The PDK used here is ASAP7 with modified .lib files: the timing, capacitance and power values were changed, while the .lef, .gds and wire RC files are unchanged. All results below are for the modified .lib, and differ from what the original PDK gives.

`src/rtl/ip_sequencer.sv`:
```
// Instruction-pointer sequencer: advance/branch/jump plus a bounded call/return stack.
// Every command resolves in one clk edge; stack misuse is dropped and latched in sticky flags.
module ip_sequencer #(
  parameter int unsigned       ADDR_W       = 16,
  parameter int unsigned       STACK_DEPTH  = 8,
  parameter logic [ADDR_W-1:0] RESET_VECTOR = '0
) (
  input  logic                               clk,
  input  logic                               reset,
  input  logic                               advance,
  input  logic [2:0]                         adv_len,
  input  logic                               jump,
  input  logic                               branch,
  input  logic                               call,
  input  logic                               ret,
  input  logic [ADDR_W-1:0]                  target,
  input  logic [ADDR_W-1:0]                  disp,
  output logic [ADDR_W-1:0]                  ip,
  output logic [$clog2(STACK_DEPTH+1)-1:0]   depth,
  output logic                               stack_full,
  output logic                               stack_empty,
  output logic                               overflow,
  output logic                               underflow
);

  localparam int unsigned          DEPTH_W    = $clog2(STACK_DEPTH + 1);
  localparam int unsigned          PTR_W      = $clog2(STACK_DEPTH);
  localparam logic [DEPTH_W-1:0]   FULL_DEPTH = DEPTH_W'(STACK_DEPTH);

  logic [ADDR_W-1:0]  ip_q, ip_d;
  logic [DEPTH_W-1:0] depth_q, depth_d;
  logic               overflow_q, overflow_d;
  logic               underflow_q, underflow_d;
  logic [ADDR_W-1:0]  stack_q [STACK_DEPTH];

  logic [ADDR_W-1:0]  next_ip;
  logic [PTR_W-1:0]   wr_ptr;
  logic [PTR_W-1:0]   rd_ptr;
  logic               push;

  assign next_ip = ip_q + ADDR_W'(adv_len);
  // depth never exceeds STACK_DEPTH, so its low bits address the free slot
  // whenever a push is legal, and one below that is the top of stack.
  assign wr_ptr  = depth_q[PTR_W-1:0];
  assign rd_ptr  = wr_ptr - PTR_W'(1);

  always_comb begin
    ip_d        = ip_q;
    depth_d     = depth_q;
    overflow_d  = overflow_q;
    underflow_d = underflow_q;
    push        = 1'b0;
    if (ret) begin
      if (depth_q != '0) begin
        ip_d    = stack_q[rd_ptr];
        depth_d = depth_q - DEPTH_W'(1);
      end else begin
        underflow_d = 1'b1;
      end
    end else if (call) begin
      if (depth_q != FULL_DEPTH) begin
        push    = 1'b1;
        ip_d    = target;
        depth_d = depth_q + DEPTH_W'(1);
      end else begin
        overflow_d = 1'b1;
      end
    end else if (jump) begin
      ip_d = target;
    end else if (branch) begin
      ip_d = next_ip + disp;
    end else if (advance) begin
      ip_d = next_ip;
    end
  end

  always_ff @(posedge clk) begin
    if (reset) begin
      ip_q        <= RESET_VECTOR;
      depth_q     <= '0;
      overflow_q  <= 1'b0;
      underflow_q <= 1'b0;
    end else begin
      ip_q        <= ip_d;
      depth_q     <= depth_d;
      overflow_q  <= overflow_d;
      underflow_q <= underflow_d;
    end
  end

  // Storage is left unreset; entries at or above depth are never read.
  always_ff @(posedge clk) begin
    if (push && !reset) begin
      stack_q[wr_ptr] <= next_ip;
    end
  end

  assign ip          = ip_q;
  assign depth       = depth_q;
  assign stack_full  = (depth_q == FULL_DEPTH);
  assign stack_empty = (depth_q == '0);
  assign overflow    = overflow_q;
  assign underflow   = underflow_q;

endmodule

```
`config.mk`:
```
export PLATFORM = asap7
export DESIGN_NAME = ip_sequencer
export DESIGN_NICKNAME = d
export VERILOG_FILES = /design/src/rtl/ip_sequencer.sv
export SDC_FILE = /design/constraint.sdc
export NUM_CORES = 1
export LEC_CHECK = 0
export ABC_AREA = 1
export BUFFER_PORTS_ARGS = -buffer_cell BUFx3_ASAP7_75t_R
export CAP_MARGIN = 20
export CORE_MARGIN = 1.5
export CORE_UTILIZATION = 50
export CORNER = WC
export DETAILED_ROUTE_END_ITERATION = 6
export PLACE_DENSITY_LB_ADDON = 0.1
export SLEW_MARGIN = 20
export SYNTH_ARGS = -nofsm -noshare
export SYNTH_HDL_FRONTEND = slang
export SYNTH_SLANG_ARGS = --single-unit
export WC_NLDM_LIB_FILES = /design/modified/asap7sc7p5t_AO_RVT_SS_nldm_211120.lib /design/modified/asap7sc7p5t_INVBUF_RVT_SS_nldm_220122.lib /design/modified/asap7sc7p5t_OA_RVT_SS_nldm_211120.lib /design/modified/asap7sc7p5t_SIMPLE_RVT_SS_nldm_211120.lib /design/modified/asap7sc7p5t_SEQ_RVT_SS_nldm_220123.lib
```
`constraint.sdc`:
```
# times in ps, capacitances in fF
create_clock -name clk -period 484 [get_ports clk]
set_input_delay 48.4 -clock clk [delete_from_list [all_inputs] [get_ports clk]]
set_output_delay 48.4 -clock clk [all_outputs]
set_load 0.5 [all_outputs]
```
`asap7_excerpts/config.mk`:
```
# Excerpt of asap7/config.mk
# The design's config.mk overrides what is set with ?=.
export DONT_USE_CELLS          = *x1p*_ASAP7* *xp*_ASAP7*
export DONT_USE_CELLS          += SDF* ICG*
export IO_PLACER_H             ?= M4
export IO_PLACER_V             ?= M5
export PLACE_DENSITY ?= 0.60
export MIN_ROUTING_LAYER       ?= M2
export MIN_CLK_ROUTING_LAYER   ?= M4
export MAX_ROUTING_LAYER       ?= M7
```
`asap7_excerpts/tech.lef`:
```
# Excerpt of asap7/lef/asap7_tech_1x_201209.lef
LAYER M2
  TYPE ROUTING ;
  DIRECTION HORIZONTAL ;
  WIDTH 0.018 ;
  PITCH 0.045 0.036 ;
END M2
LAYER M3
  TYPE ROUTING ;
  DIRECTION VERTICAL ;
  PITCH 0.036 ;
  WIDTH 0.018 ;
END M3
LAYER M4
  TYPE ROUTING ;
  DIRECTION HORIZONTAL ;
  PITCH 0.048 ;
  WIDTH 0.024 ;
END M4
LAYER M5
  TYPE ROUTING ;
  DIRECTION VERTICAL ;
  PITCH 0.048 ;
  WIDTH 0.024 ;
END M5
LAYER M6
  TYPE ROUTING ;
  DIRECTION HORIZONTAL ;
  PITCH 0.064 ;
  WIDTH 0.032 ;
END M6
LAYER M7
  TYPE ROUTING ;
  DIRECTION VERTICAL ;
  PITCH 0.064 ;
  WIDTH 0.032 ;
  TYPE ROUTING ;
  DIRECTION VERTICAL ;
END M7
# Excerpt of asap7/lef/asap7sc7p5t_28_R_1x_220121a.lef
SITE asap7sc7p5t
  CLASS CORE ;
  SIZE 0.054 BY 0.270 ;
END asap7sc7p5t
```
`asap7_excerpts/setRC.tcl`:
```
# Excerpt of asap7/setRC.tcl
# Resistance in kohm and capacitance in fF, per um of wire. Final timing uses extracted values instead.
set_layer_rc -layer M2 -resistance 4.62311E-02 -capacitance 1.84542E-01
set_layer_rc -layer M3 -resistance 3.63251E-02 -capacitance 1.53955E-01
set_layer_rc -layer M4 -resistance 2.03083E-02 -capacitance 1.89434E-01
set_layer_rc -layer M5 -resistance 1.93005E-02 -capacitance 1.71593E-01
set_layer_rc -layer M6 -resistance 1.18619E-02 -capacitance 1.76146E-01
set_layer_rc -layer M7 -resistance 1.25311E-02 -capacitance 1.47030E-01
set_wire_rc -signal -resistance 3.23151E-02 -capacitance 1.73323E-01
set_wire_rc -clock -resistance 5.13971E-02 -capacitance 1.44549E-01
```
`asap7_excerpts/modified/cells.lib`:
```
/* modified .lib: these are not the original PDK's values */
/* An excerpt, not the whole library; the values are the modified ones that the flow read. It holds,
   for a selection of cell families, the type with the most total area after synthesis (run 1). Some
   cells of the worst setup path after layout (run 1) are included. Delay tables are given for some
   arcs of that path, cut to the rows and columns near its slews and loads. Of an arc's conditions,
   only those that set its delay on the path are kept. Further tables are examples, with their first
   few index points only. Units and nominal conditions, the same in each file, are given once. Other
   cells, attributes and tables are omitted. */
/* /design/modified/asap7sc7p5t_AO_RVT_SS_nldm_211120.lib (modified) */
library (asap7sc7p5t_AO_RVT_SS_nldm_211120) {
  delay_model : table_lookup;
  capacitive_load_unit (1,ff);
  leakage_power_unit : "1pW";
  time_unit : "1ps";
  voltage_unit : "1V";
  nom_voltage : 0.63;
  lu_table_template (delay_template_7x7_x1) {
    variable_1 : input_net_transition;
    variable_2 : total_output_net_capacitance;
  }
  power_lut_template (power_template_7x7_x1) {
    variable_1 : input_transition_time;
    variable_2 : total_output_net_capacitance;
  }
  cell (AO21x1_ASAP7_75t_R) {
    area : 0.08748;
    leakage_power () {
      value : 2042.33;
    }
    pin (Y) {
      direction : output;
      function : "(A1 * A2) + (B)";
      max_capacitance : 46.08;
      timing () {
        related_pin : "A1";
        timing_sense : positive_unate;
        timing_type : combinational;
        cell_fall (delay_template_7x7_x1) {
          index_1 ("10, 20, 40");
          index_2 ("0.72, 1.44");
          values ( \
            "27.9433, 32.1469", \
            "30.556, 34.7094", \
            "35.945, 40.1244" \
          );
        }
      }
      internal_power () {
        related_pin : "B";
        when : "(!A1 * !A2)";
        rise_power (power_template_7x7_x1) {
          index_1 ("5, 10");
          index_2 ("0.72, 1.44");
          values ( \
            "0.0916498, 0.0946564", \
            "0.088995, 0.0921179" \
          );
        }
      }
    }
    pin (A1) {
      direction : input;
      capacitance : 0.519651;
    }
    pin (A2) {
      direction : input;
      capacitance : 0.533535;
    }
    pin (B) {
      direction : input;
      capacitance : 0.534432;
    }
  }
}
/* /design/modified/asap7sc7p5t_INVBUF_RVT_SS_nldm_220122.lib (modified) */
library (asap7sc7p5t_INVBUF_RVT_SS_nldm_211120) {
  lu_table_template (delay_template_7x7_x1) {
    variable_1 : input_net_transition;
    variable_2 : total_output_net_capacitance;
  }
  cell (BUFx2_ASAP7_75t_R) {
    area : 0.0729;
    leakage_power () {
      value : 2527.11;
    }
    pin (Y) {
      direction : output;
      function : "A";
      max_capacitance : 92.16;
      timing () {
        related_pin : "A";
        timing_sense : positive_unate;
        timing_type : combinational;
        cell_rise (delay_template_7x7_x1) {
          index_1 ("5, 10, 20");
          index_2 ("1.44, 2.88");
          values ( \
            "20.746, 25.2491", \
            "22.3586, 26.8818", \
            "25.4124, 29.8948" \
          );
        }
      }
    }
    pin (A) {
      direction : input;
      capacitance : 0.562215;
    }
  }
  cell (INVx1_ASAP7_75t_R) {
    area : 0.04374;
    leakage_power () {
      value : 997.093;
    }
    pin (Y) {
      direction : output;
      function : "!A";
      max_capacitance : 46.08;
      timing () {
        related_pin : "A";
        timing_sense : negative_unate;
        timing_type : combinational;
        cell_fall (delay_template_7x7_x1) {
          index_1 ("10, 20, 40, 80");
          index_2 ("0.72, 1.44, 2.88");
          values ( \
            "8.33196, 11.1842, 17.0245", \
            "11.0567, 14.3285, 20.1347", \
            "14.9092, 19.5328, 26.4971", \
            "20.1064, 26.7716, 36.5431" \
          );
        }
      }
    }
    pin (A) {
      direction : input;
      capacitance : 0.503526;
    }
  }
}
/* /design/modified/asap7sc7p5t_OA_RVT_SS_nldm_211120.lib (modified) */
library (asap7sc7p5t_OA_RVT_SS_nldm_211120) {
  lu_table_template (delay_template_7x7_x1) {
    variable_1 : input_net_transition;
    variable_2 : total_output_net_capacitance;
  }
  cell (OAI21x1_ASAP7_75t_R) {
    area : 0.11664;
    leakage_power () {
      value : 2481.97;
    }
    pin (Y) {
      direction : output;
      function : "(!A1 * !A2) + (!B)";
      max_capacitance : 46.08;
      timing () {
        related_pin : "A2";
        timing_sense : negative_unate;
        timing_type : combinational;
        cell_fall (delay_template_7x7_x1) {
          index_1 ("10, 20, 40");
          index_2 ("0.72, 1.44");
          values ( \
            "10.6278, 13.3796", \
            "12.8316, 15.695", \
            "16.2415, 19.547" \
          );
        }
      }
    }
    pin (A1) {
      direction : input;
      capacitance : 1.14135;
    }
    pin (A2) {
      direction : input;
      capacitance : 0.970547;
    }
    pin (B) {
      direction : input;
      capacitance : 1.29599;
    }
  }
}
/* /design/modified/asap7sc7p5t_SIMPLE_RVT_SS_nldm_211120.lib (modified) */
library (asap7sc7p5t_SIMPLE_RVT_SS_nldm_211120) {
  lu_table_template (delay_template_7x7_x1) {
    variable_1 : input_net_transition;
    variable_2 : total_output_net_capacitance;
  }
  power_lut_template (power_template_7x7_x1) {
    variable_1 : input_transition_time;
    variable_2 : total_output_net_capacitance;
  }
  cell (AND2x2_ASAP7_75t_R) {
    area : 0.08748;
    leakage_power () {
      value : 1648.68;
    }
    pin (Y) {
      direction : output;
      function : "(A * B)";
      max_capacitance : 92.16;
      timing () {
        related_pin : "A";
        timing_sense : positive_unate;
        timing_type : combinational;
        cell_rise (delay_template_7x7_x1) {
          index_1 ("5, 10");
          index_2 ("1.44, 2.88");
          values ( \
            "19.5488, 23.4686", \
            "20.5339, 24.4517" \
          );
        }
      }
    }
    pin (A) {
      direction : input;
      capacitance : 0.53252;
    }
    pin (B) {
      direction : input;
      capacitance : 0.583562;
    }
  }
  cell (FAx1_ASAP7_75t_R) {
    area : 0.20412;
    pin (CON) {
      direction : output;
      function : "(!A * !B) + (!A * !CI) + (!B * !CI)";
      max_capacitance : 46.08;
      timing () {
        related_pin : "B";
        timing_sense : negative_unate;
        timing_type : combinational;
        when : "(!A * CI)";
        cell_rise (delay_template_7x7_x1) {
          index_1 ("20, 40, 80");
          index_2 ("0.72, 1.44");
          values ( \
            "20.1045, 25.5602", \
            "23.5232, 28.9757", \
            "29.9134, 36.1533" \
          );
        }
      }
    }
    pin (SN) {
      direction : output;
      function : "(A * B * !CI) + (A * !B * CI) + (!A * B * CI) + (!A * !B * !CI)";
      max_capacitance : 46.08;
    }
    pin (A) {
      direction : input;
      capacitance : 1.58053;
    }
    pin (B) {
      direction : input;
      capacitance : 1.72938;
    }
    pin (CI) {
      direction : input;
      capacitance : 1.31233;
    }
  }
  cell (MAJx2_ASAP7_75t_R) {
    area : 0.13122;
    leakage_power () {
      value : 3444.03;
    }
    pin (Y) {
      direction : output;
      function : "(A * B) + (A * C) + (B * C)";
      max_capacitance : 92.16;
    }
    pin (A) {
      direction : input;
      capacitance : 0.522527;
    }
    pin (B) {
      direction : input;
      capacitance : 0.983456;
    }
    pin (C) {
      direction : input;
      capacitance : 0.829664;
    }
  }
  cell (NAND2x1_ASAP7_75t_R) {
    area : 0.08748;
    leakage_power () {
      value : 1162.69;
    }
    pin (Y) {
      direction : output;
      function : "(!A) + (!B)";
      max_capacitance : 46.08;
      timing () {
        related_pin : "A";
        timing_sense : negative_unate;
        timing_type : combinational;
        cell_fall (delay_template_7x7_x1) {
          index_1 ("40, 80");
          index_2 ("1.44, 2.88, 5.76");
          values ( \
            "18.1679, 24.0645, 34.506", \
            "23.2842, 30.5217, 42.6119" \
          );
        }
      }
    }
    pin (A) {
      direction : input;
      capacitance : 0.813911;
    }
    pin (B) {
      direction : input;
      capacitance : 0.813511;
    }
  }
  cell (NOR2x1_ASAP7_75t_R) {
    area : 0.08748;
    leakage_power () {
      value : 1217.28;
    }
    pin (Y) {
      direction : output;
      function : "(!A * !B)";
      max_capacitance : 46.08;
      timing () {
        related_pin : "B";
        timing_sense : negative_unate;
        timing_type : combinational;
        cell_rise (delay_template_7x7_x1) {
          index_1 ("5, 10, 20, 40");
          index_2 ("0.72, 1.44");
          values ( \
            "9.38545, 13.0393", \
            "10.3916, 14.0619", \
            "12.7156, 16.3603", \
            "15.7798, 20.6837" \
          );
        }
      }
      internal_power () {
        related_pin : "B";
        rise_power (power_template_7x7_x1) {
          index_1 ("5, 10");
          index_2 ("0.72, 1.44, 2.88");
          values ( \
            "0.220247, 0.223453, 0.225213", \
            "0.214342, 0.218187, 0.221404" \
          );
        }
      }
    }
    pin (A) {
      direction : input;
      capacitance : 0.883793;
    }
    pin (B) {
      direction : input;
      capacitance : 0.898315;
    }
  }
  cell (OR3x1_ASAP7_75t_R) {
    area : 0.08748;
    leakage_power () {
      value : 925.34;
    }
    pin (Y) {
      direction : output;
      function : "(A) + (B) + (C)";
      max_capacitance : 46.08;
      timing () {
        related_pin : "A";
        timing_sense : positive_unate;
        timing_type : combinational;
        cell_rise (delay_template_7x7_x1) {
          index_1 ("5, 10, 20");
          index_2 ("0.72, 1.44, 2.88");
          values ( \
            "15.9782, 20.026, 27.7825", \
            "17.4267, 21.4944, 29.2875", \
            "20.3154, 24.3616, 32.0661" \
          );
        }
      }
    }
    pin (A) {
      direction : input;
      capacitance : 0.593113;
    }
    pin (B) {
      direction : input;
      capacitance : 0.551775;
    }
    pin (C) {
      direction : input;
      capacitance : 0.552338;
    }
  }
  cell (XOR2x2_ASAP7_75t_R) {
    area : 0.16038;
    leakage_power () {
      value : 2962.38;
    }
    pin (Y) {
      direction : output;
      function : "(A * !B) + (!A * B)";
      max_capacitance : 92.16;
      timing () {
        related_pin : "A";
        timing_sense : positive_unate;
        timing_type : combinational;
        when : "!B";
        cell_rise (delay_template_7x7_x1) {
          index_1 ("5, 10, 20");
          index_2 ("1.44, 2.88");
          values ( \
            "19.7619, 23.4146", \
            "20.6333, 24.2782", \
            "22.1344, 25.7791" \
          );
        }
      }
    }
    pin (A) {
      direction : input;
      capacitance : 1.12685;
    }
    pin (B) {
      direction : input;
      capacitance : 1.19854;
    }
  }
}
/* /design/modified/asap7sc7p5t_SEQ_RVT_SS_nldm_220123.lib (modified) */
library (asap7sc7p5t_SEQ_RVT_SS_nldm_220123) {
  lu_table_template (delay_template_7x7) {
    variable_1 : input_net_transition;
    variable_2 : total_output_net_capacitance;
  }
  power_lut_template (passive_power_template_7x1) {
    variable_1 : input_transition_time;
  }
  cell (DFFHQNx1_ASAP7_75t_R) {
    area : 0.2916;
    leakage_power () {
      value : 2864.9;
    }
    pin (QN) {
      direction : output;
      function : "IQN";
      max_capacitance : 46.08;
      timing () {
        related_pin : "CLK";
        timing_sense : non_unate;
        timing_type : rising_edge;
        cell_rise (delay_template_7x7) {
          index_1 ("10, 20, 40");
          index_2 ("0.72, 1.44, 2.88");
          values ( \
            "37.4713, 41.5183, 48.1529", \
            "39.4218, 43.4663, 50.0983", \
            "43.0251, 47.0693, 53.7012" \
          );
        }
      }
    }
    pin (CLK) {
      direction : input;
      capacitance : 0.513634;
      internal_power () {
        when : "(!D * !QN)";
        fall_power (passive_power_template_7x1) {
          index_1 ("5, 10");
          values ( \
            "0.43325, 0.431231" \
          );
        }
      }
    }
    pin (D) {
      direction : input;
      capacitance : 0.603435;
    }
    ff (IQN,IQNN) {
      clocked_on : "CLK";
      next_state : "!D";
    }
  }
}
```
(results with the modified .lib)
After elaboration in Yosys (flattened, before gate mapping)
Memory sizes are Yosys's and may differ from the RTL's.
Index checks and enable logic that the tools add are counted.
W data, S select, Z words.
{"block": "totals", "mem_bits_rw": 128, "latchBits": 0, "memories": 1, "word_cells": 44, "regBits": 22, "in_bits": 42, "romBits": 0}
{"block": "classes", "order_cmp": 0, "n_reduce_logical": 11, "mul": 0, "bitwise": 3, "n_eq_ne": 4, "n_mux": 16, "shift": 0, "add_sub_neg": 5, "n_div": 0}
{"name": "stack_q", "words": 8, "width": 16, "rd": 1, "rd_clocked_by_memory_dff": 0, "wr": 1, "line_no": "34", "text": "logic [ADDR_W-1:0] stack_q [STACK_DEPTH];"}
{"operator": "$mux W16", "count": 7}
{"operator": "$add A16 B16 Y16", "count": 1}
{"operator": "$add A16 B3 Y16", "count": 1}
{"operator": "$mux W4", "count": 4}
{"operator": "$reduce_and A3 Y1", "count": 3}
{"operator": "$mux W1", "count": 5}
{"operator": "$reduce_bool A5 Y1", "count": 1}
{"operator": "$add A4 B1 Y4 const B", "count": 1}
{"operator": "$eq A4 B4 Y1 const B", "count": 1}
{"operator": "$logic_not A4 Y1", "count": 1}
{"operator": "$ne A4 B4 Y1 const B", "count": 1}
{"operator": "$reduce_bool A2 Y1", "count": 2}
{"operator": "$reduce_bool A4 Y1", "count": 1}
{"operator": "$sub A4 B1 Y4 const B", "count": 1}
{"operator": "$ne A3 B1 Y1 const B", "count": 1}
{"operator": "$not A1 Y1", "count": 3}
{"operator": "$sub A3 B1 Y3 const B", "count": 1}
{"operator": "$ne A2 B1 Y1 const B", "count": 1}
{"operator": "$reduce_and A2 Y1", "count": 1}
{"operator": "$logic_and A1 B1 Y1", "count": 1}
{"operator": "$logic_not A1 Y1", "count": 1}

Longest topological paths before layout
Gate-level depths: netlist (run 1).
{"block": "depth", "word_depth": 7, "depth_mapped": 19}

Least setup slack after synthesis (run 1)
No wires, ideal clock.
{"block": "synth_path", "path_type": "flip-flop to flip-flop", "start": "register ip_q[0] (netlist: ip[0])", "end": "register ip_q[10] (netlist: ip[10])", "arrival_ps": 449.7, "setup_ps": 15.8, "stages_incl_launch_ff": 19, "slack_ps": 18.5, "t_required_ps": 468.2, "synth_period_minus_slack_ps": 465.5, "path_buffers": 1, "cell_sequence": "DFFHQNx1 > INVx4 > NAND2x2 > FAx1 > BUFx2 > INVx1 > FAx1 > INVx1 > FAx1 > INVx1 > FAx1 > NAND2x1 > AOI21x1 > AOI21x1 > OA21x2 > AO21x1 > NOR2x1 > OAI21x1 > AOI21x1"}
{"block": "synth_between", "elab_chain_cells": 6, "elab_cells_between_ends": 7, "classes_between": "add/sub (2); mux (5)"}
{"item": "start: declaration", "line_no": "30", "text": "logic [ADDR_W-1:0] ip_q, ip_d;"}
{"item": "start signal: assignment", "line_no": "84", "text": "ip_q <= ip_d;"}
{"item": "$add A16 B3 Y16", "line_no": "41", "text": "assign next_ip = ip_q + ADDR_W'(adv_len);"}
{"item": "net next_ip[1]", "line_no": "36", "text": "logic [ADDR_W-1:0] next_ip;"}
{"item": "$add A16 B16 Y16", "line_no": "71", "text": "ip_d = next_ip + disp;"}
{"item": "$mux W16", "line_no": "70", "text": "end else if (branch) begin"}
{"item": "$mux W16", "line_no": "68", "text": "end else if (jump) begin"}
{"item": "$mux W16", "line_no": "60", "text": "end else if (call) begin"}
{"item": "$mux W16", "line_no": "53", "text": "if (ret) begin"}
The timed path passes the listed nets, and every way through them passes these cells. The select of a mux whose other input is x is not followed.
A chain may end at the register's enable or synchronous reset.

Worst setup path in the final report (run 1)
Same ends and word-level chain as after synthesis.

Cells and area after synthesis (run 1), for the excerpt's cell types
{"cell_type": "DFFHQNx1", "count": 150, "area_um2": 43.740}
{"cell_type": "AO21x1", "count": 159, "area_um2": 13.909}
{"cell_type": "NOR2x1", "count": 157, "area_um2": 13.734}
{"cell_type": "INVx1", "count": 171, "area_um2": 7.480}
{"cell_type": "XOR2x2", "count": 32, "area_um2": 5.132}
{"cell_type": "BUFx2", "count": 55, "area_um2": 4.010}
{"cell_type": "OR3x1", "count": 37, "area_um2": 3.237}
{"cell_type": "NAND2x1", "count": 33, "area_um2": 2.887}
{"cell_type": "AND2x2", "count": 31, "area_um2": 2.712}
{"cell_type": "OAI21x1", "count": 19, "area_um2": 2.216}
{"cell_type": "MAJx2", "count": 8, "area_um2": 1.050}
{"cell_type": "FAx1", "count": 4, "area_um2": 0.816}
{"cell_type": "other types (26)", "count": 196, "area_um2": 23.940}
{"cell_type": "total", "count": 1052, "area_um2": 124.863}

Cell delays on the worst setup path of the routed design (run 1)
With extracted wires. A load is pins plus wire; the timer also models wire resistance, so a delay can differ from the table's value at that load.
{"block": "layout_path_start", "path_type": "flip-flop to flip-flop", "launch_clock_arrival_ps": 108.5}
{"cell_type": "DFFHQNx1", "pins": "CLK->QN", "edge_in_out": "rise->rise", "wire_delay_in_ps": 0.0, "input_slew_ps": 24.1, "fanout": 2, "load_cap_fF": 2.54, "arc_delay_ps": 49.2, "t_out_ps": 157.7}
{"cell_type": "INVx4", "pins": "A->Y", "edge_in_out": "rise->fall", "wire_delay_in_ps": 0.2, "input_slew_ps": 29.1, "fanout": 2, "load_cap_fF": 2.46, "arc_delay_ps": 11.6, "t_out_ps": 169.5}
{"cell_type": "NAND2x2", "pins": "B->Y", "edge_in_out": "fall->rise", "wire_delay_in_ps": 0.2, "input_slew_ps": 11.2, "fanout": 2, "load_cap_fF": 3.40, "arc_delay_ps": 17.1, "t_out_ps": 186.7}
{"cell_type": "FAx1", "pins": "CI->SN", "edge_in_out": "rise->rise", "wire_delay_in_ps": 0.4, "input_slew_ps": 28.2, "fanout": 2, "load_cap_fF": 1.18, "arc_delay_ps": 40.0, "t_out_ps": 227.0}
{"cell_type": "INVx1", "pins": "A->Y", "edge_in_out": "rise->fall", "wire_delay_in_ps": 0.1, "input_slew_ps": 43.4, "fanout": 1, "load_cap_fF": 1.76, "arc_delay_ps": 21.7, "t_out_ps": 248.9}
{"cell_type": "FAx1", "pins": "B->CON", "edge_in_out": "fall->rise", "wire_delay_in_ps": 0.0, "input_slew_ps": 23.5, "fanout": 1, "load_cap_fF": 0.53, "arc_delay_ps": 19.2, "t_out_ps": 268.1}
{"cell_type": "INVx1", "pins": "A->Y", "edge_in_out": "rise->fall", "wire_delay_in_ps": 0.0, "input_slew_ps": 28.2, "fanout": 1, "load_cap_fF": 1.36, "arc_delay_ps": 16.0, "t_out_ps": 284.1}
{"cell_type": "FAx1", "pins": "CI->CON", "edge_in_out": "fall->rise", "wire_delay_in_ps": 0.1, "input_slew_ps": 17.1, "fanout": 1, "load_cap_fF": 0.59, "arc_delay_ps": 16.8, "t_out_ps": 301.0}
{"cell_type": "INVx1", "pins": "A->Y", "edge_in_out": "rise->fall", "wire_delay_in_ps": 0.0, "input_slew_ps": 29.0, "fanout": 2, "load_cap_fF": 2.32, "arc_delay_ps": 20.4, "t_out_ps": 321.5}
{"cell_type": "FAx1", "pins": "CI->CON", "edge_in_out": "fall->rise", "wire_delay_in_ps": 0.1, "input_slew_ps": 24.9, "fanout": 2, "load_cap_fF": 1.61, "arc_delay_ps": 25.8, "t_out_ps": 347.4}
{"cell_type": "NAND2x1", "pins": "A->Y", "edge_in_out": "rise->fall", "wire_delay_in_ps": 0.1, "input_slew_ps": 43.6, "fanout": 2, "load_cap_fF": 1.77, "arc_delay_ps": 20.0, "t_out_ps": 367.5}
{"cell_type": "AOI21x1", "pins": "A1->Y", "edge_in_out": "fall->rise", "wire_delay_in_ps": 0.1, "input_slew_ps": 20.6, "fanout": 4, "load_cap_fF": 3.54, "arc_delay_ps": 32.8, "t_out_ps": 400.4}
{"cell_type": "AOI21x1", "pins": "A2->Y", "edge_in_out": "rise->fall", "wire_delay_in_ps": 0.7, "input_slew_ps": 55.7, "fanout": 4, "load_cap_fF": 3.43, "arc_delay_ps": 31.8, "t_out_ps": 432.9}
{"cell_type": "OA21x2", "pins": "A1->Y", "edge_in_out": "fall->fall", "wire_delay_in_ps": 0.2, "input_slew_ps": 40.9, "fanout": 2, "load_cap_fF": 1.63, "arc_delay_ps": 39.1, "t_out_ps": 472.2}
{"cell_type": "AO21x1", "pins": "A1->Y", "edge_in_out": "fall->fall", "wire_delay_in_ps": 0.2, "input_slew_ps": 16.3, "fanout": 1, "load_cap_fF": 0.98, "arc_delay_ps": 31.1, "t_out_ps": 503.5}
{"cell_type": "NOR2x1", "pins": "B->Y", "edge_in_out": "fall->rise", "wire_delay_in_ps": 0.1, "input_slew_ps": 16.1, "fanout": 1, "load_cap_fF": 1.16, "arc_delay_ps": 14.0, "t_out_ps": 517.5}
{"cell_type": "OAI21x1", "pins": "A2->Y", "edge_in_out": "rise->fall", "wire_delay_in_ps": 0.1, "input_slew_ps": 18.8, "fanout": 1, "load_cap_fF": 1.07, "arc_delay_ps": 13.9, "t_out_ps": 531.6}
{"cell_type": "AOI21x1", "pins": "A2->Y", "edge_in_out": "fall->rise", "wire_delay_in_ps": 0.1, "input_slew_ps": 32.8, "fanout": 1, "load_cap_fF": 0.75, "arc_delay_ps": 19.5, "t_out_ps": 551.2}
{"block": "layout_path_end", "arrival_ps": 551.2, "t_required_ps": 575.3, "slack_ps": 24.1}

(results with the modified .lib)
==> results.ini, run 1 <==
[critical_path]
worst_ep_required_time_ps=575
r2r_cells=17
r2r-start=ip[0]$_SDFFE_PP0P_
crit_fanout=4
cp.arrival_ps=551
critPathLaunchType=flip-flop
cp-end-kind=flip-flop
worstSetupPathType=flip-flop to flip-flop
r2r_setup_slack_ps=24
timing.rr.end=ip[10]$_SDFFE_PP0P_

[hold_path]
min_path_type=input pin to flip-flop
whs_path_depth=4
min_from=target[5]
hold_end=ip[5]$_SDFFE_PP0P_

[cts]
ctsRootBufferMaster=BUFx4
clk_latency_ps=112
post_cts_resized=0
htree_levels=4
clock-sinks=150
numCtsBuffers=17
cts_buffer_depth=2
hold_buffers=9
clk_pin_slew_ps=24
cts_setup_buffers=0
cts_tree=done

[sta]
finalCritPeriodShare_pct=95.0
tns_ps=0
hold_viol=0
rsz0062_at_grt=false
slew_violations=0
finClkSkew_ps=10.6
fmax_mhz=2170
setup_viol=0
worst_pin_slew_ps=169
slew_headroom_pct=47.0
fin_crit_ps=460
worst_slack_ps=24.1

[floorplanning]
coreArea_um2=247
dieArea_um2=354
dieHeight_um=18.8
initial_core_util_pct=50.6
num_rows=58
die_x_um=18.8
num_io_pins=66

[synthesis]
yosys.area.top_type=DFFHQNx1
syn_inst=1052
syn_nets=1098
seq_area_frac_synth_pct=35.0
yosysTopAreaCellShare_pct=35.0
yosysMostFrequentCell=INVx1
yosysWarnings=1
ys.flop_type=DFFHQNx1
synth_area_leaders=DFFHQNx1, AO21x1, NOR2x1
ys_top_cells_by_count=INVx1, AO21x1, NOR2x1
synth_cell_types=38
async_reset_ff_share_pct=0
ys_ff_latch=150
syn_area_um2=125
postSynthAreaPerCell_um2=0.119

[routing]
ant_nets=0
wire_per_inst_um=2.13
route.detailed.drc=0
wirelength_um=2680
first_pass_iters=4
drt-initial-drc-count=221
viasPerCell=7.00
vias=8779

[flow_run]
cap_violations=0

[final_layout]
area_growth_pct=12.4
diodes=0
nets=1172
drive_gt1_share_pct=23.8
fillers=1340

[global_routing]
grt_pass1_vias=7676
grt.overflow.total=0
grt_start_max_net_pins=33
grt_pass1_wl_um=4080
grt_usage_pct=9.25

[power_and_ir_drop]
ir_worst_vdd_uv=3840
p_leak_uw=1.70
power_density_nw_per_um2=10300

[placement]
place_congestion=0.538
dpl.hpwl_um=1910
io_buffers=65
place_ws_ps=11.9

[status]
outcome=complete, no violations

## registers in the layout, summed over array words and instances, names as in the netlist
signal,flops
stack_q,128
ip,16
depth,4
overflow,1
underflow,1
## how the worst max path moves through the flow
| stage | start | to | cells after the start |
|---|---|---|---|
| 2_1_floorplan | ip[0]$_SDFFE_PP0P_ | ip[10]$_SDFFE_PP0P_ | 18 |
| 3_3_place_gp | adv_len[0] | ip[10]$_SDFFE_PP0P_ | 17 |
| 3_5_place_dp | adv_len[0] | ip[10]$_SDFFE_PP0P_ | 17 |
| 4_1_cts | ip[0]$_SDFFE_PP0P_ | ip[10]$_SDFFE_PP0P_ | 17 |
| 5_1_grt | ip[0]$_SDFFE_PP0P_ | ip[10]$_SDFFE_PP0P_ | 17 |
| 6_report | ip[0]$_SDFFE_PP0P_ | ip[10]$_SDFFE_PP0P_ | 17 |
## power breakdown
group / total (µW) / leakage (µW) / internal, µW / switching, µW
Sequential: 549 / 0.429 / 478 / 70.8
Combinational: 620 / 1.11 / 337 / 282
Clock: 282 / 0.159 / 141 / 141
## worst max-delay path: stages (launching register included)
cell and delay, ps:
DFFHQNx1 49, INVx4 12, NAND2x2 17, FAx1 40, INVx1 22, FAx1 19, INVx1 16, FAx1 17
INVx1 20, FAx1 26, NAND2x1 20, AOI21x1 33, AOI21x1 32, OA21x2 39, AO21x1 31, NOR2x1 14
OAI21x1 14, AOI21x1 19
## area by class of cell
type	instances	area, µm²	area share [%]
sequential	150	43.7	31.2
multi-input combinational	658	67.7	48.3
inverter	178	7.98	5.68
clock buffer	19	4.24	3.02
tap	116	3.38	2.41
timing repair buffer	121	9.89	7.04
clock inverter	13	3.37	2.40
## routing by layer
metal  routed length, µm  track usage [%]  vias up
M7                     0                0        -
M2                  1150             22.5     4755
M4                   222             2.13       53
M3                  1260             18.4      410
M6                     0                0        0
M5                    53             2.04        0
M1                     -                -     3561
## stage by stage
| stage | util (%) | hold WS, ps | area [µm²] | std cells | power, µW |
|---|---|---|---|---|---|
| final | 56.8 | 8.79 | 140 | 1255 | 1450 |
| after CTS | 56.8 | 2.44 | 140 | 1254 | 1460 |
| after global routing | 56.8 | 3.28 | 140 | 1255 | 1500 |
| after floorplan | - | 55.3 | 125 | 1052 | 1100 |
| after global placement | 53.5 | 57.5 | 132 | 1213 | 1170 |
| after detailed placement | 53.5 | 57.5 | 132 | 1213 | 1180 |
## layout by cell type, fill, tap and decap left out, types with 28 or more instances in the layout
master / synthesis / routed
AND2x2: 31 / 31
AND3x1: 28 / 28
AO21x1: 159 / 159
AO22x1: 35 / 35
AOI21x1: 28 / 28
BUFx2: 55 / 50
BUFx3: 3 / 70
DFFHQNx1: 150 / 150
INVx1: 171 / 171
NAND2x1: 33 / 33
NOR2x1: 157 / 157
OR3x1: 37 / 37
XOR2x2: 32 / 32
## cell families after synthesis
logic type	after synthesis	share of synthesized area (%)
and+or+nand+nor	305	22.2
xor gates and xnor gates	36	4.64
DFF	150	35.0
AOI/OAI and AO/OA	305	25.9
buffers and inverters	244	10.7
adders and majority gates	12	1.49
Note: power is estimated with default switching activity, not from simulation.
==> run 2: changes to the inputs <==
--- a/config.mk
+++ b/config.mk
@@ -12,6 +12,7 @@
 export CORE_UTILIZATION = 50
 export CORNER = WC
 export DETAILED_ROUTE_END_ITERATION = 6
+export MAX_ROUTING_LAYER = M5
 export PLACE_DENSITY_LB_ADDON = 0.1
 export SLEW_MARGIN = 20
 export SYNTH_ARGS = -nofsm -noshare
(results with the modified .lib)
==> results.ini, run 2 (synthesized netlist as in run 1, its figures left out) <==
[status]
outcome=complete, no violations

[placement]
dp.cells=1213
dpl.hpwl_um=1910
post_dp_cell_area_um2=132
io_buffers=65
place_congestion=0.586

[cts]
htree_levels=4
clk_pin_slew_ps=24
numCtsBuffers=17
clk_latency_ps=110
cts_tree=done
cts_setup_buffers=0
clock-sinks=150
ctsRootBufferMaster=BUFx4
cts_buffer_depth=2

[final_layout]
largest_register_ff_count=128
layout_common_cells=INVx1, AO21x1, NOR2x1
finish.instance_area_um2=141
diodes=0
stdcell_count=1255
drive_gt1_share_pct=23.8
area_growth_pct=12.9
final_common_cell=INVx1
nets=1172
top_register=stack_q
final_util_pct=57.1

[routing]
wirelength_um=2680
vias=8608
viasPerCell=6.86
first_pass_iters=3
wl_m4_um=193
route.detailed.drc=0
drt-initial-drc-count=266
wire_per_inst_um=2.14
ant_nets=0
drt-m2-wl_um=1170
dr_wl_m3_um=1260

[critical_path]
crit_chain=INVx4, NAND2x2, FAx1, INVx1, FAx1, INVx1, FAx1, INVx1, FAx1, NAND2x1, AOI21x1, AOI21x1, OA21x2, AO21x1, NOR2x1, OAI21x1, AOI21x1
timing.rr.end=ip[10]$_SDFFE_PP0P_
r2r-start=ip[0]$_SDFFE_PP0P_
r2r_cells=17
worstSetupPathType=flip-flop to flip-flop
cpMaxStageDelayCell=DFFHQNx1
crit_fanout=4
r2r_setup_slack_ps=24
crit_family=compound AO/OA/AOI/OAI gates
cp-end-kind=flip-flop
worst_ep_required_time_ps=576
cp.arrival_ps=552
worst-path-buf-inv=4
slowest_delay_ps=49
cp_common_cell=FAx1
critPathLaunchType=flip-flop

[floorplanning]
num_io_pins=66
coreArea_um2=247
die_x_um=18.8
dieArea_um2=354
dieHeight_um=18.8
num_rows=58
initial_core_util_pct=50.6

[power_and_ir_drop]
ir_worst_vdd_uv=3260
switchingPower_uw=509
p_int_uw=942
p_seq_share_pct=37.7
power_density_nw_per_um2=10300
combPwrFrac_pct=42.6
power_frac_clock_pct=19.6
finalPower_uw=1450
p_leak_uw=1.69
p_sw_share_pct=35.1

[sta]
rsz0062_at_grt=false
worst_pin_slew_ps=173
slew_headroom_pct=45.8
fmax_mhz=2170
tns_ps=0
finClkSkew_ps=9.27
hold_viol=0
finalCritPeriodShare_pct=95.1
slew_violations=0
fin_crit_ps=460
setup_viol=0

[global_routing]
grt.overflow.total=0
grt_pass1_vias=7696
grt_usage_pct=12.1
grt_start_max_net_pins=33
grt_pass1_wl_um=4110

[flow_run]
cap_violations=0

[hold_path]
whs_path_depth=4
min_path_type=input pin to flip-flop
min_from=target[7]
hold_end=ip[7]$_SDFFE_PP0P_

[run 2: routing by layer]
metal / share of wire, % / track usage (%)
M2: 44 / 23.2
M3: 47 / 18.4
M4: 7.2 / 1.78
M5: 1.9 / 1.93
M6: 0 / -
M7: 0 / -
[run 2: worst register-to-register path: cells and delay by family, from the launching register on]
kind	cells	stage delay, ps
buf+inv	4	71
compound gates	6	169
simple gates	3	51
fa+ha+maj	4	103
flops	1	49
[run 2: final cells by class]
class                   instances  area, µm²
clock buffers                  17       3.37
clock inverters                15       4.86
fillers                      1385        106
inverters                     178       7.98
multi-input cells             658       67.7
flip-flops and latches        150       43.7
well taps                     116       3.38
repair buffers                121       9.89
[run 2: power by group through the flow]
stage	combinational [µW]	clock, µW	sequential (µW)
CTS	621	288	549
finish	620	285	549
global placement	615	0	559
detailed placement	617	0	558
floorplan	545	0	551
global route	651	298	556
[run 2: worst max path at each step]
| stage | startpoint | end | slack, ps | depth (start not counted) |
|---|---|---|---|---|
| 3_3_place_gp | adv_len[0] | ip[10]$_SDFFE_PP0P_ | 13 | 17 |
| 2_1_floorplan | ip[0]$_SDFFE_PP0P_ | ip[10]$_SDFFE_PP0P_ | 19 | 18 |
| 3_5_place_dp | adv_len[0] | ip[10]$_SDFFE_PP0P_ | 11 | 17 |
| 6_report | ip[0]$_SDFFE_PP0P_ | ip[10]$_SDFFE_PP0P_ | 24 | 17 |
| 5_1_grt | ip[0]$_SDFFE_PP0P_ | ip[10]$_SDFFE_PP0P_ | 2 | 17 |
| 4_1_cts | ip[0]$_SDFFE_PP0P_ | ip[10]$_SDFFE_PP0P_ | 23 | 17 |
[run 2: through the flow]
step	hold slack, ps	setup slack, ps
2_1_floorplan	55.3	18.5
5_1_grt	4.54	1.85
3_3_place_gp	57.5	13.2
6_report	7.69	23.8
4_1_cts	0.425	23.0
3_5_place_dp	57.3	11.3
[run 2: what timing repair did]
action / 4_1_cts / 5_1_grt
resized for setup: 0 / 0
setup endpoints to repair: 0 / 0
endpoints found under the hold margin: 14 / 1
hold buffers: 9 / 1
==> run 3: changes to the inputs <==
--- a/config.mk
+++ b/config.mk
@@ -8,8 +8,9 @@
 export ABC_AREA = 1
 export BUFFER_PORTS_ARGS = -buffer_cell BUFx3_ASAP7_75t_R
 export CAP_MARGIN = 20
+export CORE_ASPECT_RATIO = 1.25
 export CORE_MARGIN = 1.5
-export CORE_UTILIZATION = 50
+export CORE_UTILIZATION = 36
 export CORNER = WC
 export DETAILED_ROUTE_END_ITERATION = 6
 export MAX_ROUTING_LAYER = M5
(results with the modified .lib)
==> results.ini, run 3 (synthesized netlist as in run 1, its figures left out) <==
[cts]
htree_levels=4
clk_pin_slew_ps=20
post_cts_resized=0
cts_tree=done
cts_buffer_depth=2
clk_latency_ps=110
clock-sinks=150
ctsRootBufferMaster=BUFx4
numCtsBuffers=17

[sta]
setup_viol=0
slew_violations=0
slew_headroom_pct=45.9
hold_viol=0
finClkSkew_ps=7.78
worst_pin_slew_ps=173
fmax_mhz=2170
holdWs_ps=8.14
rsz0062_at_grt=false
tns_ps=0
fin_crit_ps=461
finalCritPeriodShare_pct=95.2

[routing]
vias=8529
drt-initial-drc-count=168
wl_m4_um=141
wirelength_um=2940
routed.top_layer=M5
drt-m2-wl_um=1280
first_pass_iters=4
dr_wl_m3_um=1480
viasPerCell=6.58
ant_nets=0
wire_per_inst_um=2.27
route.detailed.drc=0

[global_routing]
grt_pass1_vias=7883
grt.overflow.total=0
grt_usage_pct=10.0
grt_pass1_wl_um=4440
grt_start_max_net_pins=33

[critical_path]
crit_chain=INVx4, NAND2x2, FAx1, INVx1, FAx1, INVx1, FAx1, INVx1, FAx1, NAND2x1, AOI21x1, AOI21x1, BUFx2, OAI21x1, AO21x1, AO21x1, AOI21x1
crit_family=compound AO/OA/AOI/OAI gates
cpMaxStageDelayCell=DFFHQNx1
cp_common_cell=FAx1
worst-path-buf-inv=5
r2r-start=ip[0]$_SDFFE_PP0P_
critPathLaunchType=flip-flop
r2r_cells=17
worstSetupPathType=flip-flop to flip-flop
worst_ep_required_time_ps=578
crit_fanout=4
crit_start=ip[0]$_SDFFE_PP0P_
cp-end-kind=flip-flop
cp.arrival_ps=555
path_depth=17
slowest_delay_ps=48

[floorplanning]
dieHeight_um=23.8
initial_core_util_pct=36.6
die_x_um=19.7
dieArea_um2=468
coreArea_um2=341
num_io_pins=66
num_rows=76

[final_layout]
nets=1179
largest_register_ff_count=128
top_register=stack_q
drive_gt1_share_pct=23.7
layout_common_cells=INVx1, AO21x1, NOR2x1
diodes=0
final_common_cell=INVx1
area_growth_pct=11.1

[hold_path]
min_path_type=input pin to flip-flop
min_from=target[7]
whs_path_depth=4

[placement]
dpl.hpwl_um=2160
place_congestion=0.580
io_buffers=65

[power_and_ir_drop]
ir_worst_vdd_uv=3370
power_density_nw_per_um2=10100
p_leak_uw=1.66

[status]
outcome=complete, no violations

[flow_run]
cap_violations=0

[run 3: cell count changes in the layout (fill, tap and decap cells not counted), moves of 3 or more]
cell and delta:
INVx3 +3, BUFx4f +4, INVx1 +5, CKINVDCx6p67 -5, BUFx2 +5, CKINVDCx10 -5
[run 3: metal layers]
| layer | up-vias | global-route usage [%] |
|---|---|---|
| M5 | 0 | 1.35 |
| M1 | 3574 | - |
| M7 | - | - |
| M2 | 4668 | 17.7 |
| M6 | 0 | - |
| M3 | 256 | 16.3 |
| M4 | 31 | 1.84 |
[run 3: worst register-to-register path, stage by stage (launching register included)]
cell and delay, ps:
DFFHQNx1 48, INVx4 12, NAND2x2 17, FAx1 47, INVx1 24, FAx1 17
INVx1 16, FAx1 14, INVx1 20, FAx1 21, NAND2x1 24, AOI21x1 27
AOI21x1 33, BUFx2 34, OAI21x1 12, AO21x1 31, AO21x1 31, AOI21x1 16
[run 3: repair_timing]
| action | 4_1_cts | 5_1_grt |
|---|---|---|
| hold buffers | 8 | 3 |
| endpoints found under the setup margin | 0 | 1 |
| setup buffers | 0 | 1 |
| hold endpoints to repair | 8 | 3 |
[run 3: path summary, 6_finish.rpt]
check	to	slack, ps
worst min register to register	ip[5]$_SDFFE_PP0P_	58
worst max register to register	ip[8]$_SDFFE_PP0P_	23
worst max-delay path	ip[8]$_SDFFE_PP0P_	23
worst min-delay path	ip[7]$_SDFFE_PP0P_	8
[run 3: area by class of cell]
class                   instances  area, µm²
clock inverters                 9      0.525
inverters                     178       7.98
repair buffers                128       10.5
multi-input cells             658       67.7
flip-flops and latches        150       43.7
fillers                      1860        203
well taps                     152       4.43
clock buffers                  21       3.83
[run 3: through the flow]
step                      util, %  cells  cell area (µm²)  setup WS, ps  power [µW]
after CTS                    40.6   1292              138          21.3        1410
final                        40.7   1296              139          23.1        1400
after floorplan                 -   1052              125          18.5        1100
after global routing         40.7   1296              139          1.02        1460
after detailed placement     39.1   1254              134          8.91        1190
after global placement       39.1   1254              134          9.70        1190
[run 3: report_power, final]
part           total (µW)  internal (µW)  switching, µW
Sequential            548            478           68.7
Combinational         629            341            287
Clock                 224            108            116
Total                1400            927            472
